--- config.mk ---
export PLATFORM = ihp-sg13g2
export DESIGN_NAME = mips_multicycle
export DESIGN_NICKNAME = d
export VERILOG_FILES = /design/src/rtl/mips_multicycle.sv
export SDC_FILE = /design/constraint.sdc
export NUM_CORES = 1
export LEC_CHECK = 0
export ABC_AREA = 1
export BUFFER_PORTS_ARGS = -buffer_cell sg13g2_buf_2
export CELL_PAD_IN_SITES_DETAIL_PLACEMENT = 1
export CELL_PAD_IN_SITES_GLOBAL_PLACEMENT = 2
export CORE_UTILIZATION = 38
export DETAILED_ROUTE_END_ITERATION = 7
export PLACE_DENSITY_LB_ADDON = 0.3
export SYNTH_ARGS = -nofsm -noshare
export SYNTH_HDL_FRONTEND = slang
export SYNTH_SLANG_ARGS = --single-unit
export TNS_END_PERCENT = 100
--- constraint.sdc ---
create_clock -name clock -period 3.5 [get_ports clock]
set_input_delay 0.175 -clock clock [delete_from_list [all_inputs] [get_ports clock]]
set_output_delay 0.175 -clock clock [all_outputs]
set_load 0.03 [all_outputs]
--- src/rtl/mips_multicycle.sv ---
// mips_multicycle: multicycle 16-bit-instruction MIPS-like core with a
// 4-entry register file, BEQ branching and HALT.
// Optional feature: define MIPS_MEM_EN to build the data memory
// (DMEM_DEPTH words) and enable LW/SW. Without it, LW/SW execute as NOP.
module mips_multicycle #(
    parameter int DW         = 16,
    parameter int PCW        = 8,
    parameter int DMEM_DEPTH = 16
) (
    input  logic           clock,
    input  logic           reset,
    output logic [PCW-1:0] imem_addr,
    input  logic [15:0]    imem_data,
    output logic [15:0]    IR,
    output logic [DW-1:0]  WD,
    output logic           instr_done,
    output logic           halted
);

    localparam logic [3:0] OP_ADD  = 4'b0000;
    localparam logic [3:0] OP_SUB  = 4'b0001;
    localparam logic [3:0] OP_AND  = 4'b0010;
    localparam logic [3:0] OP_OR   = 4'b0011;
    localparam logic [3:0] OP_ADDI = 4'b0100;
    localparam logic [3:0] OP_LW   = 4'b0101;
    localparam logic [3:0] OP_SW   = 4'b0110;
    localparam logic [3:0] OP_SLT  = 4'b0111;
    localparam logic [3:0] OP_BEQ  = 4'b1000;
    localparam logic [3:0] OP_HALT = 4'b1111;

`ifdef MIPS_MEM_EN
    localparam bit MEM_EN = 1'b1;
    localparam int AW     = $clog2(DMEM_DEPTH);
`else
    localparam bit MEM_EN = 1'b0;
`endif

    typedef enum logic [2:0] {
        S_FETCH, S_DECODE, S_EXEC, S_MEM, S_WB, S_HALT
    } state_t;

    state_t state, nxt;

    logic [PCW-1:0] pc;
    logic [DW-1:0]  rf [4];
    logic [DW-1:0]  a, b, alu_out, alu_res;
    logic [DW-1:0]  rs_val, rt_val, wb_data, imm_dw;
    logic [PCW-1:0] imm_pc;
    logic [1:0]     rs, rt, rd, wb_dst;
    logic [3:0]     op;
    logic           is_nop, is_mem, is_rtype;

    assign op     = IR[15:12];
    assign rs     = IR[11:10];
    assign rt     = IR[9:8];
    assign rd     = IR[7:6];
    assign imm_dw = DW'($signed(IR[7:0]));
    // branch offset is applied modulo 2^PCW, so sign-extend/truncate to PCW
    assign imm_pc = PCW'($signed(IR[7:0]));

    assign imem_addr = pc;
    assign halted    = (state == S_HALT);

    // $0 is hardwired to zero on read
    assign rs_val = (rs == 2'd0) ? '0 : rf[rs];
    assign rt_val = (rt == 2'd0) ? '0 : rf[rt];

    assign is_mem   = MEM_EN && ((op == OP_LW) || (op == OP_SW));
    assign is_rtype = (op == OP_ADD) || (op == OP_SUB) || (op == OP_AND) ||
                      (op == OP_OR)  || (op == OP_SLT);
    assign wb_dst   = is_rtype ? rd : rt;

    // classify opcodes that do nothing (unknown, or memory ops when memory absent)
    always_comb begin
        case (op)
            OP_ADD, OP_SUB, OP_AND, OP_OR, OP_SLT,
            OP_ADDI, OP_BEQ, OP_HALT: is_nop = 1'b0;
            OP_LW, OP_SW:             is_nop = !MEM_EN;
            default:                  is_nop = 1'b1;
        endcase
    end

    // ALU: register ops, else base+imm (ADDI and memory address)
    always_comb begin
        alu_res = a + imm_dw;
        case (op)
            OP_ADD:  alu_res = a + b;
            OP_SUB:  alu_res = a - b;
            OP_AND:  alu_res = a & b;
            OP_OR:   alu_res = a | b;
            OP_SLT:  alu_res = {{(DW-1){1'b0}}, ($signed(a) < $signed(b))};
            default: alu_res = a + imm_dw;
        endcase
    end

`ifdef MIPS_MEM_EN
    logic [DW-1:0] dmem [DMEM_DEPTH];
    logic [DW-1:0] mdr;
    logic [AW-1:0] maddr;

    assign maddr   = alu_out[AW-1:0];
    assign wb_data = (op == OP_LW) ? mdr : alu_out;

    // data memory store; not cleared by reset, and a store is dropped while reset is high
    always_ff @(posedge clock) begin
        if (!reset && state == S_MEM && op == OP_SW)
            dmem[maddr] <= b;
    end

    // memory data register captures the load in MEM
    always_ff @(posedge clock or posedge reset) begin
        if (reset)
            mdr <= '0;
        else if (state == S_MEM && op == OP_LW)
            mdr <= dmem[maddr];
    end
`else
    assign wb_data = alu_out;
`endif

    // state register
    always_ff @(posedge clock or posedge reset) begin
        if (reset) state <= S_FETCH;
        else       state <= nxt;
    end

    // next-state logic and the completion pulse in each instruction's final state
    always_comb begin
        nxt        = state;
        instr_done = 1'b0;
        case (state)
            S_FETCH:  nxt = S_DECODE;
            S_DECODE: begin
                if (op == OP_HALT) nxt = S_HALT;
                else if (is_nop) begin
                    nxt        = S_FETCH;
                    instr_done = 1'b1;
                end else nxt = S_EXEC;
            end
            S_EXEC: begin
                if (op == OP_BEQ) begin
                    nxt        = S_FETCH;
                    instr_done = 1'b1;
                end else if (is_mem) nxt = S_MEM;
                else                 nxt = S_WB;
            end
            S_MEM: begin
                if (op == OP_LW) nxt = S_WB;
                else begin
                    nxt        = S_FETCH;
                    instr_done = 1'b1;
                end
            end
            S_WB: begin
                nxt        = S_FETCH;
                instr_done = 1'b1;
            end
            S_HALT:  nxt = S_HALT;
            default: nxt = S_FETCH;
        endcase
    end

    // datapath registers: PC, IR, operand latches, ALU result, write-back
    always_ff @(posedge clock or posedge reset) begin
        if (reset) begin
            pc      <= '0;
            IR      <= '0;
            WD      <= '0;
            a       <= '0;
            b       <= '0;
            alu_out <= '0;
            for (int i = 0; i < 4; i++) rf[i] <= '0;
        end else begin
            case (state)
                S_FETCH: begin
                    IR <= imem_data;
                    pc <= pc + PCW'(1);
                end
                S_DECODE: begin
                    a <= rs_val;
                    b <= rt_val;
                end
                S_EXEC: begin
                    alu_out <= alu_res;
                    // pc already points past the branch
                    if (op == OP_BEQ && a == b) pc <= pc + imm_pc;
                end
                S_WB: begin
                    WD <= wb_data;
                    if (wb_dst != 2'd0) rf[wb_dst] <= wb_data;
                end
                default: ;
            endcase
        end
    end

endmodule

==> results of run 1 <==
## path summary, 6_finish.rpt
kind	from	endpoint	slack (ns)	cells after the start
min in group clock	imem_addr[7]$_DFFE_PP0P_	imem_addr[7]$_DFFE_PP0P_	0.28	1
max	IR[12]$_DFFE_PP0P_	alu_out[14]$_DFFE_PP0P_	0.90	23
max reg2reg	IR[12]$_DFFE_PP0P_	alu_out[14]$_DFFE_PP0P_	0.90	23
min reg2reg	imem_addr[7]$_DFFE_PP0P_	imem_addr[7]$_DFFE_PP0P_	0.28	1
max in group asynchronous	reset	imem_addr[5]$_DFFE_PP0P_	2.53	5
min	reset	rf[21]$_DFFE_PP0P_	0.15	2
## per-layer routing
layer / share of wire / global-route usage
Metal2: 0.55 / 0.225
Metal3: 0.42 / 0.135
Metal4: 0.026 / 0.00179
Metal5: 0 / 0
## kinds of logic (layout without fill, tap and decap cells)
kind of cell	after synthesis	count (layout)	synth area share
and+or+nand+nor	438	438	0.240
buffers and inverters	193	362	0.0810
AOI/OAI and AO/OA	304	304	0.198
xor gates and xnor gates	12	12	0.0120
DFF	139	139	0.468
muxes	1	1	0.00125
## flip-flops by register name (all words and copies together), names as in the netlist
register and cells:
state 3, WD 16, imem_addr 8, b 16, a 16, IR 16
rf 48, alu_out 16
## power breakdown
part	switching, mW	total, mW	internal, mW
registers	0.340	3.48	3.14
clock network	0.607	1.97	1.36
logic	2.15	3.18	1.03
total	3.09	8.63	5.53
## cells in the final DEF (no fill, tap or decap)
cell type	synthesis	layout
nand2_1	240	240
inv_1	140	151
dfrbpq_1	139	139
o21ai_1	133	133
a21oi_1	125	125
buf_1	49	87
nor2_1	71	71
buf_2	1	59
nand3_1	33	33
a22oi_1	33	33
buf_8	1	33
nand2b_1	16	16
nand2_2	16	16
buf_16	0	16
dlygate4sd3_1	0	16
nor3_1	14	14
nor2b_1	13	13
xnor2_1	11	11
nand4_1	10	10
a221oi_1	9	9
nand3b_1	8	8
and2_1	7	7
nor2_2	3	3
or2_1	3	3
a21o_1	3	3
nor4_1	2	2
and3_1	2	2
xor2_1	1	1
mux2_1	1	1
a21oi_2	1	1
## repair_timing
| action | CTS | global route |
|---|---|---|
| setup buffers | 0 | 0 |
| endpoints found under the setup margin | 0 | 0 |
| gates resized for setup | 0 | 0 |
| endpoints found under the hold margin | 16 | 0 |
| hold buffers | 16 | 0 |
## worst reg2reg max path, delay by kind of cell, from the launching register on
kind                      cells  stage delay (ns)
DFF                           1             0.24
buffers and inverters         1             0.16
and+or+nand+nor              18             1.56
xor gates and xnor gates      1             0.18
AOI/OAI and AO/OA             3             0.33
## cell type report
cell class | count | area share
Clock inverter | 11 | 0.00349
Sequential cell | 139 | 0.397
Multi-Input combinational cell | 755 | 0.384
Timing Repair Buffer | 162 | 0.0833
Clock buffer | 49 | 0.0878
Inverter | 140 | 0.0445
## per-stage QoR
| step | total power [mW] | std cells | util | worst slack [ns] |
|---|---|---|---|---|
| floorplan | 5.63 | 1087 | - | 0.745 |
| global placement | 6.60 | 1180 | 0.407 | 0.972 |
| detailed placement | 6.65 | 1180 | 0.407 | 0.888 |
| CTS | 8.67 | 1256 | 0.455 | 0.873 |
| global route | 9.21 | 1256 | 0.455 | 0.540 |
| finish | 8.63 | 1256 | 0.455 | 0.900 |
==> insert_results.sql, run 1 <==
INSERT INTO impl_metrics (metric_group, metric, value, unit) VALUES
('detailed_routing', 'detailroute.wirelength.metal4', '926', 'um'),
('clocking', 'post_cts_clock_slew_at_the_launch_and_capture_registers_of_the_worst_setup_and_hold_paths', '0.03', 'ns'),
('detailed_routing', 'route.layer.metal2.wl', '19500', 'um'),
('logic_synthesis', 'synth_cell_type_count', '29', ''),
('layout', 'finalNetCount', '1265', ''),
('detailed_routing', 'detail_route.vias_per_cell', '6.15', ''),
('timing', 'maxClockFrequency', '385', 'MHz'),
('detailed_routing', 'drc_errors', '0', ''),
('critical_path', 'crit_arrival', '2.85', 'ns'),
('logic_synthesis', 'synth_top_cells_by_count', '240 x nand2_1, 140 x inv_1, 139 x dfrbpq_1, 133 x o21ai_1, 125 x a21oi_1', ''),
('layout', 'multiInputGateArea', '6580', 'um^2'),
('floorplanning', 'floorplan.die.height', '231', 'um'),
('placed_design', 'place.port_buffers', '59', ''),
('logic_synthesis', 'ys_ff_latch', '139', ''),
('clocking', 'worstSkewPairLatency', '0.37', 'ns'),
('timing', 'grt_setup_unrepaired', 'no', ''),
('layout', 'layout-area-overhead-vs-synth', '17.7', '%'),
('pwr', 'p_leak', '1260', 'nW'),
('global_route', 'grt_pass1_vias', '8197', ''),
('layout', 'n_fill_cell', '2692', ''),
('logic_synthesis', 'post_synthesis_cell_count', '1087', ''),
('timing', 'maxSlewViolCount', '0', ''),
('detailed_routing', 'metal3_length', '14900', 'um'),
('critical_path', 'timing.setup.critical_path_class', 'register to register', ''),
('logic_synthesis', 'syn-num-nets', '1105', ''),
('floorplanning', 'std_cell_rows', '51', ''),
('pwr', 'p_per_area', '503', 'nW/um^2'),
('critical_path', 'crit_required', '3.75', 'ns'),
('global_route', 'antenna_found_initial', '0', ''),
('floorplanning', 'chipWidth', '231', 'um'),
('floorplanning', 'starting_density_of_the_core', '0.387', ''),
('status', 'failed_checks', 'max-fanout violations', ''),
('layout', 'layout-drive-gt1-share', '0.102', ''),
('detailed_routing', 'first_pass_iters', '4', ''),
('logic_synthesis', 'netlist.top_cell.by_area', 'dfrbpq_1', ''),
('placed_design', 'place_area', '15300', 'um^2'),
('detailed_routing', 'drtIter0Drc', '296', ''),
('layout', 'fin_area', '17100', 'um^2'),
('critical_path', 'cp_slowest_stage_delay', '0.24', 'ns'),
('global_route', 'gr-total-overflow', '0', ''),
('clocking', 'cts_max_path_buffers', '3', ''),
('critical_path', 'crit_path_buf_inv_count', '1', ''),
('layout', 'sequential_cell_area', '6810', 'um^2'),
('status', 'status', 'finished with violations', ''),
('timing', 'worst_slew_margin_rel', '0.766', ''),
('floorplanning', 'floorplan.core_area', '37700', 'um^2'),
('clocking', 'clockRootBuffer', 'buf_8', ''),
('timing', 'clock_skew', '0.00795', 'ns'),
('timing', 'hold_viol_final', '0', ''),
('critical_path', 'path_delay_family', 'simple AND/OR/NAND/NOR gates', ''),
('job', 'cap_violations', '0', ''),
('critical_path', 'critPathLaunchType', 'register', ''),
('placed_design', 'hpwl', '27500', 'um'),
('critical_path', 'critical-path-slowest-cell', 'dfrbpq_1', ''),
('detailed_routing', 'ant_nets', '0', ''),
('global_route', 'global_route_wire_length_before_repair', '55300', 'um'),
('placed_design', 'gpl.final_weighted_congestion', '0.457', ''),
('logic_synthesis', 'yosys.area.top_type_share', '0.468', ''),
('logic_synthesis', 'synth_most_common_cell', 'nand2_1', ''),
('logic_synthesis', 'postSynthAreaPerCell', '13.4', 'um^2'),
('global_route', 'grt_util_all_layers', '0.0880', ''),
('timing', 'pins_over_their_fanout_limit', '1', ''),
('timing', 'layout_min_cycle_time', '2.60', 'ns'),
('detailed_routing', 'finalWirelength', '35300', 'um'),
('critical_path', 'cell_breakdown_of_the_critical_path', 'nor2_2 -> nand2_2 -> buf_1 -> o21ai_1 -> xnor2_1 -> nand2_2 -> nand2_2 -> nand2_2 -> nand3_1 -> nand2_1 -> a21oi_2 -> nand2_2 -> nand3_1 -> nand3_1 -> nand2_1 -> nand3_1 -> nand2_1 -> nand3_1 -> nand2_1 -> nand2_1 -> nand2_1 -> nand3_1 -> a21oi_1', ''),
('floorplanning', 'nWellTaps', '0', ''),
('detailed_routing', 'vias', '7728', ''),
('floorplanning', 'dieArea', '53300', 'um^2'),
('global_route', 'grt_start_max_net_pins', '17', ''),
('logic_synthesis', 'yosys_warnings', '1', ''),
('detailed_routing', 'post_drt_wl_per_cell', '28.1', 'um');
Note: power is estimated with default switching activity, not from simulation.
==> run 2: changes to the inputs <==
--- a/config.mk
+++ b/config.mk
@@ -9,7 +9,7 @@
 export BUFFER_PORTS_ARGS = -buffer_cell sg13g2_buf_2
 export CELL_PAD_IN_SITES_DETAIL_PLACEMENT = 1
 export CELL_PAD_IN_SITES_GLOBAL_PLACEMENT = 2
-export CORE_UTILIZATION = 38
+export CORE_UTILIZATION = 34
 export DETAILED_ROUTE_END_ITERATION = 7
 export PLACE_DENSITY_LB_ADDON = 0.3
 export SYNTH_ARGS = -nofsm -noshare
==> constraint.sdc (replaced) <==
create_clock -name clock -period 2.26 [get_ports clock]
set_input_delay 0.113 -clock clock [delete_from_list [all_inputs] [get_ports clock]]
set_output_delay 0.113 -clock clock [all_outputs]
set_load 0.03 [all_outputs]
==> insert_results.sql, run 2 (same netlist as run 1, synthesis figures left out) <==
INSERT INTO impl_metrics (metric_group, metric, value, unit) VALUES
('status', 'status', 'finished with violations', ''),
('status', 'failed_checks', 'max-fanout violations', ''),
('timing', 'maxClockFrequency', '444', 'MHz'),
('floorplanning', 'std_cell_rows', '54', ''),
('worst_hold_path', 'holdPathStages', '1', ''),
('clocking', 'worstSkewPairLatency', '0.37', 'ns'),
('clocking', 'clockRootBuffer', 'buf_8', ''),
('global_route', 'gr-total-overflow', '0', ''),
('detailed_routing', 'first_pass_iters', '4', ''),
('pwr', 'p_comb_frac', '0.392', ''),
('timing', 'hold_viol_final', '0', ''),
('pwr', 'p_switching', '5.03', 'mW'),
('critical_path', 'reg2reg_to', 'alu_out[15]$_DFFE_PP0P_', ''),
('layout', 'layout-drive-gt1-share', '0.126', ''),
('clocking', 'numCtsBuffers', '49', ''),
('timing', 'final_min_period_over_clock_period', '0.996', ''),
('floorplanning', 'floorplan.core_area', '42100', 'um^2'),
('timing', 'grt_setup_unrepaired', 'yes', ''),
('worst_hold_path', 'hold_class', 'register to register', ''),
('detailed_routing', 'drc_errors', '0', ''),
('timing', 'layout_setup_ws', '0.00923', 'ns'),
('layout', 'fin_area', '17900', 'um^2'),
('pwr', 'power_report.internal_total', '8.84', 'mW'),
('floorplanning', 'nWellTaps', '0', ''),
('timing', 'layout_min_cycle_time', '2.25', 'ns'),
('global_route', 'grt_util_all_layers', '0.0883', ''),
('pwr', 'p_per_area', '776', 'nW/um^2'),
('clocking', 'cts_max_path_buffers', '3', ''),
('placed_design', 'place_ws', '-0.0901', 'ns'),
('global_route', 'global_route_wire_length_before_repair', '59300', 'um'),
('layout', 'antenna_fix_cells', '0', ''),
('pwr', 'switching_share', '0.363', ''),
('placed_design', 'place.port_buffers', '59', ''),
('job', 'cap_violations', '0', ''),
('worst_hold_path', 'min_delay_worst_endpoint', 'imem_addr[7]$_DFFE_PP0P_', ''),
('floorplanning', 'chipWidth', '242', 'um'),
('critical_path', 'crit_required', '2.51', 'ns'),
('clocking', 'post_cts_clock_slew_at_the_launch_and_capture_registers_of_the_worst_setup_and_hold_paths', '0.03', 'ns'),
('clocking', 'cts_num_sinks', '139', ''),
('placed_design', 'gpl.final_weighted_congestion', '0.453', ''),
('pwr', 'power_share_of_the_clock_group', '0.220', ''),
('placed_design', 'place_area', '15600', 'um^2'),
('layout', 'registers.top_by_ff_count', 'rf', ''),
('layout', 'layout-area-overhead-vs-synth', '22.7', '%'),
('critical_path', 'worst_r2r_path_depth', '24', ''),
('critical_path', 'timing.critical_path.fanout_max', '8', ''),
('layout', 'mostFrequentLayoutCell', 'nand2_1', ''),
('global_route', 'grt_start_max_net_pins', '17', ''),
('timing', 'setup_viol_count_final', '0', ''),
('critical_path', 'crit_arrival', '2.51', 'ns'),
('layout', 'n_fill_cell', '3061', ''),
('floorplanning', 'dieArea', '58600', 'um^2'),
('layout', 'layout_common_cells', '227 x nand2_1, 149 x inv_1, 149 x buf_1, 133 x dfrbpq_1, 133 x o21ai_1', ''),
('layout', 'finalNetCount', '1344', ''),
('clocking', 'cts_max_level', '5', ''),
('pwr', 'worst_ir_drop_vdd', '13.5', 'mV'),
('critical_path', 'timing.critical_path.to_type', 'register', ''),
('timing', 'max_slew.worst_pin.slew', '0.351', 'ns'),
('timing', 'pins_over_their_fanout_limit', '1', ''),
('detailed_routing', 'drtIter0Drc', '334', ''),
('detailed_routing', 'ant_nets', '0', ''),
('critical_path', 'timing.setup.critical_path_class', 'register to register', ''),
('floorplanning', 'floorplan.die.height', '242', 'um'),
('critical_path', 'r2r_start', 'IR[13]$_DFFE_PP0P_', ''),
('critical_path', 'reg2reg_slack', '0.009', 'ns'),
('placed_design', 'hpwl', '29000', 'um'),
('layout', 'largest_register_ffs', '48', ''),
('floorplanning', 'io-pin-count', '60', ''),
('detailed_routing', 'finalWirelength', '38300', 'um'),
('clocking', 'clock_tree_from_tritoncts', 'done', ''),
('floorplanning', 'starting_density_of_the_core', '0.346', ''),
('pwr', 'power.share.sequential', '0.388', ''),
('timing', 'worst_slew_margin_rel', '0.860', ''),
('pwr', 'p_leak', '1490', 'nW'),
('detailed_routing', 'vias', '8045', ''),
('detailed_routing', 'post_drt_wl_per_cell', '28.7', 'um'),
('global_route', 'grt_pass1_vias', '8465', ''),
('timing', 'maxSlewViolCount', '0', ''),
('detailed_routing', 'detail_route.vias_per_cell', '6.03', ''),
('worst_hold_path', 'hp-start', 'imem_addr[7]$_DFFE_PP0P_', ''),
('critical_path', 'critPathLaunchType', 'register', ''),
('global_route', 'antenna_found_initial', '0', ''),
('timing', 'clock_skew', '0.00532', 'ns');
==> run 2: changes by cell type in the layout (fill, tap and decap cells not counted), sizes merged <==
| cell | change |
|---|---|
| buf | +78 |
| dlygate4sd3 | +1 |
==> run 2: worst max path at each step <==
| stage | startpoint | end | slack [ns] | cells past startpoint |
|---|---|---|---|---|
| 4_1_cts | IR[14]$_DFFE_PP0P_ | alu_out[15]$_DFFE_PP0P_ | -0.01 | 24 |
| 5_1_grt | IR[13]$_DFFE_PP0P_ | alu_out[15]$_DFFE_PP0P_ | -0.23 | 24 |
| 3_3_place_gp | b[1]$_DFFE_PP0P_ | alu_out[15]$_DFFE_PP0P_ | -0.06 | 28 |
| 3_5_place_dp | b[1]$_DFFE_PP0P_ | alu_out[15]$_DFFE_PP0P_ | -0.09 | 28 |
| 6_report | IR[13]$_DFFE_PP0P_ | alu_out[15]$_DFFE_PP0P_ | 0.009 | 24 |
| 2_1_floorplan | IR[12]$_DFFE_PP0P_ | alu_out[15]$_DFFE_PP0P_ | 0.07 | 25 |
==> run 2: cell type report <==
class | instances | area, um^2 | share of cell area
Timing Repair Buffer | 241 | 2080 | 0.117
Clock inverter | 11 | 59.9 | 0.00335
Clock buffer | 49 | 1500 | 0.0842
Multi-Input combinational cell | 755 | 6640 | 0.371
Sequential cell | 139 | 6820 | 0.382
Inverter | 140 | 766 | 0.0428
==> run 2: power groups by stage <==
stage	Clock [mW]	Combinational, mW	Sequential, mW
after floorplan	0	3.17	5.53
after global placement	0	4.97	5.38
after detailed placement	0	5.05	5.40
after CTS	3.08	5.32	5.38
after global routing	3.22	6.13	5.49
final	3.06	5.43	5.39
==> run 2: per-layer routing <==
| layer | global-route usage | vias to the layer above | wire [um] |
|---|---|---|---|
| Metal1 | - | 4170 | - |
| Metal2 | 0.228 | 3775 | 21800 |
| Metal3 | 0.132 | 98 | 15600 |
| Metal4 | 0.00314 | 2 | 813 |
| Metal5 | 0 | - | 15 |
==> run 2: critical path, cell delays in order (launching register included) <==
cell	delay, ns
dfrbpq_1	0.19
nor2_2	0.09
nand2_2	0.10
buf_8	0.10
o21ai_1	0.12
xnor2_1	0.14
nand2_2	0.08
nand2_2	0.04
nand2_2	0.05
nand3_1	0.07
nand3_1	0.13
nand2_2	0.06
nand3_1	0.13
nand2_2	0.06
nand3_1	0.13
nand2_2	0.06
nand3_1	0.12
nand2_2	0.06
nand3_1	0.11
nand2_2	0.05
nand3_1	0.07
nand2_1	0.06
nor2_2	0.04
nor2_2	0.06
nor2b_1	0.03
==> run 2: per-stage QoR <==
stage	utilization	setup TNS (ns)	std cells	power [mW]	hold WS, ns
global placement	0.370	-0.0555	1210	10.4	0.272
detailed placement	0.370	-0.126	1210	10.5	0.276
global route	0.424	-0.778	1335	14.8	0.268
CTS	0.421	-0.0104	1329	13.8	0.260
finish	0.424	0	1335	13.9	0.279
floorplan	-	0	1087	8.70	0.227
==> run 2: what timing repair did <==
| item | in CTS | in global routing |
|---|---|---|
| setup buffers | 42 | 25 |
| setup endpoints to repair | 4 | 15 |
| pin swaps | 3 | 18 |
| hold buffers | 17 | 0 |
| hold endpoints to repair | 19 | 0 |
| resized for setup | 7 | 26 |
==> run 3: changes to the inputs <==
--- a/config.mk
+++ b/config.mk
@@ -12,6 +12,7 @@
 export CORE_UTILIZATION = 34
 export DETAILED_ROUTE_END_ITERATION = 7
 export PLACE_DENSITY_LB_ADDON = 0.3
+export SLEW_MARGIN = 20
 export SYNTH_ARGS = -nofsm -noshare
 export SYNTH_HDL_FRONTEND = slang
 export SYNTH_SLANG_ARGS = --single-unit
==> constraint.sdc (replaced) <==
create_clock -name clock -period 2.26 [get_ports clock]
set_input_delay 0.226 -clock clock [delete_from_list [all_inputs] [get_ports clock]]
set_output_delay 0.226 -clock clock [all_outputs]
set_load 0.03 [all_outputs]
==> insert_results.sql, run 3 (same netlist as run 1, synthesis figures left out) <==
INSERT INTO impl_metrics (metric_group, metric, value, unit) VALUES
('placed_design', 'hpwl', '29300', 'um'),
('clocking', 'clockRootBuffer', 'buf_8', ''),
('detailed_routing', 'drtIter0Drc', '281', ''),
('clocking', 'post_cts_clock_slew_at_the_launch_and_capture_registers_of_the_worst_setup_and_hold_paths', '0.03', 'ns'),
('floorplanning', 'dieArea', '58600', 'um^2'),
('detailed_routing', 'post_drt_wl_per_cell', '28.7', 'um'),
('layout', 'registers.top_by_ff_count', 'rf', ''),
('global_route', 'grt_pass1_vias', '8387', ''),
('timing', 'grt_setup_unrepaired', 'yes', ''),
('timing', 'layout_setup_ws', '-0.0742', 'ns'),
('placed_design', 'place.port_buffers', '59', ''),
('job', 'cap_violations', '0', ''),
('placed_design', 'gpl.final_weighted_congestion', '0.457', ''),
('critical_path', 'critical-path-slowest-cell', 'dfrbpq_1', ''),
('detailed_routing', 'finalWirelength', '38100', 'um'),
('layout', 'finalNetCount', '1337', ''),
('floorplanning', 'std_cell_rows', '54', ''),
('global_route', 'global_route_wire_length_before_repair', '57600', 'um'),
('critical_path', 'timing.critical_path.fanout_max', '8', ''),
('clocking', 'cts_num_sinks', '139', ''),
('worst_hold_path', 'hold_class', 'input pin to register', ''),
('status', 'failed_checks', 'max-fanout violations, negative setup slack', ''),
('clocking', 'worstSkewPairLatency', '0.38', 'ns'),
('pwr', 'p_leak', '1490', 'nW'),
('layout', 'largest_register_ffs', '48', ''),
('pwr', 'p_per_area', '784', 'nW/um^2'),
('clocking', 'clock_tree_from_tritoncts', 'done', ''),
('timing', 'maxClockFrequency', '428', 'MHz'),
('floorplanning', 'io-pin-count', '60', ''),
('layout', 'mostFrequentLayoutCell', 'nand2_1', ''),
('floorplanning', 'floorplan.die.height', '242', 'um'),
('critical_path', 'timing.critical_path.to_type', 'register', ''),
('detailed_routing', 'ant_nets', '0', ''),
('layout', 'layout_common_cells', '218 x nand2_1, 162 x buf_1, 150 x inv_1, 133 x dfrbpq_1, 133 x o21ai_1', ''),
('timing', 'pins_over_their_fanout_limit', '1', ''),
('detailed_routing', 'detail_route.vias_per_cell', '6.08', ''),
('clocking', 'cts_max_level', '5', ''),
('layout', 'layout-drive-gt1-share', '0.130', ''),
('layout', 'layout-area-overhead-vs-synth', '22.0', '%'),
('clocking', 'numCtsBuffers', '49', ''),
('status', 'status', 'finished with violations', ''),
('critical_path', 'crit_required', '2.51', 'ns'),
('pwr', 'worst_ir_drop_vdd', '12.5', 'mV'),
('floorplanning', 'starting_density_of_the_core', '0.346', ''),
('detailed_routing', 'vias', '8069', ''),
('critical_path', 'crit_path_frequent_cell', 'nand2_2', ''),
('placed_design', 'place_ws', '-0.0943', 'ns'),
('timing', 'max_slew.worst_pin.slew', '0.391', 'ns'),
('timing', 'hold_viol_final', '0', ''),
('detailed_routing', 'first_pass_iters', '4', ''),
('timing', 'worst_slew_margin_rel', '0.844', ''),
('floorplanning', 'chipWidth', '242', 'um'),
('timing', 'clock_skew', '0.0198', 'ns'),
('critical_path', 'cell_breakdown_of_the_critical_path', 'nor2_2 -> nand2_2 -> buf_8 -> o21ai_1 -> xnor2_1 -> nand2_2 -> nand2_2 -> nand2_2 -> nand3_1 -> nand3_1 -> nand2_2 -> nand3_1 -> nand2_2 -> nand3_1 -> nand2_2 -> nand3_1 -> nand2_2 -> nand3_1 -> nand2_2 -> nand3_1 -> nand2_1 -> nor2_2 -> nor2_2 -> nor2b_1', ''),
('critical_path', 'timing.setup.critical_path_class', 'register to register', ''),
('detailed_routing', 'drc_errors', '0', ''),
('floorplanning', 'floorplan.core_area', '42100', 'um^2'),
('global_route', 'gr-total-overflow', '0', ''),
('floorplanning', 'nWellTaps', '0', ''),
('timing', 'layout_min_cycle_time', '2.33', 'ns'),
('timing', 'final_min_period_over_clock_period', '1.03', ''),
('global_route', 'grt_start_max_net_pins', '17', ''),
('critical_path', 'crit_arrival', '2.59', 'ns'),
('global_route', 'grt_util_all_layers', '0.0859', ''),
('pwr', 'total_power', '13.9', 'mW'),
('layout', 'antenna_fix_cells', '0', ''),
('clocking', 'cts_max_path_buffers', '3', ''),
('critical_path', 'cp_slowest_stage_delay', '0.18', 'ns'),
('critical_path', 'critPathLaunchType', 'register', ''),
('timing', 'maxSlewViolCount', '0', ''),
('timing', 'setup_viol_count_final', '2', ''),
('global_route', 'antenna_found_initial', '0', '');
-- run 3: cell count changes in the layout (fill, tap and decap cells not counted), sizes merged --
cell         before  now
buf             273  280
dlygate4sd3      17    3
-- run 3: cell type report --
type	count	area [um^2]
Multi-Input combinational cell	755	6680
Fill cell	3081	24400
Sequential cell	139	6820
Clock buffer	49	1500
Timing Repair Buffer	234	1940
Clock inverter	11	59.9
Inverter	140	764
-- run 3: per-stage QoR --
step	TNS, ns	std cells	cell area, um^2	hold WS [ns]	utilization
after floorplan	0	1087	14600	0.268	-
after global placement	-0.0681	1212	15600	0.270	0.371
after detailed placement	-0.183	1212	15600	0.273	0.371
after CTS	0	1282	17300	0.00596	0.410
after global routing	-0.947	1328	17800	0.000773	0.422
final	-0.0796	1328	17800	0.0344	0.422
-- run 3: worst max-delay path: cells and delay by family (launching register included) --
kind            cells  cell delay (ns)
simple gates       21             1.65
flops               1             0.18
buf+inv             1             0.11
xor+xnor            1             0.14
compound gates      1             0.13
-- run 3: timing repair --
item,4_1_cts,5_1_grt
setup buffers,10,43
hold endpoints to repair,0,3
hold buffers,0,3
resized for setup,6,33
setup endpoints to repair,4,8
pin swaps,3,21
-- run 3: metal layers --
| metal | global-route usage | vias up | wire length, um |
|---|---|---|---|
| Metal1 | - | 4166 | - |
| Metal2 | 0.216 | 3782 | 21200 |
| Metal3 | 0.134 | 121 | 16000 |
| Metal4 | 0.00120 | 0 | 851 |
| Metal5 | 0 | - | 0 |
-- run 3: final timing paths --
kind                                                from                  endpoint  slack [ns]  cells after the start
worst max-delay path                  IR[13]$_DFFE_PP0P_   alu_out[15]$_DFFE_PP0P_       -0.07                     24
worst min-delay path                        imem_data[4]         IR[4]$_DFFE_PP0P_        0.03                      3
worst max register to register        IR[13]$_DFFE_PP0P_   alu_out[15]$_DFFE_PP0P_       -0.07                     24
worst min register to register  imem_addr[7]$_DFFE_PP0P_  imem_addr[7]$_DFFE_PP0P_        0.27                      1
max in group asynchronous                          reset  imem_addr[7]$_DFFE_PP0P_        1.47                      5
min in group asynchronous                          reset         WD[3]$_DFFE_PP0P_        0.14                      2
-- run 3: power by group --
group          switching, mW  internal [mW]
logic                   3.61           1.88
clock network          0.946           2.11
registers              0.514           4.87
total                   5.07           8.86
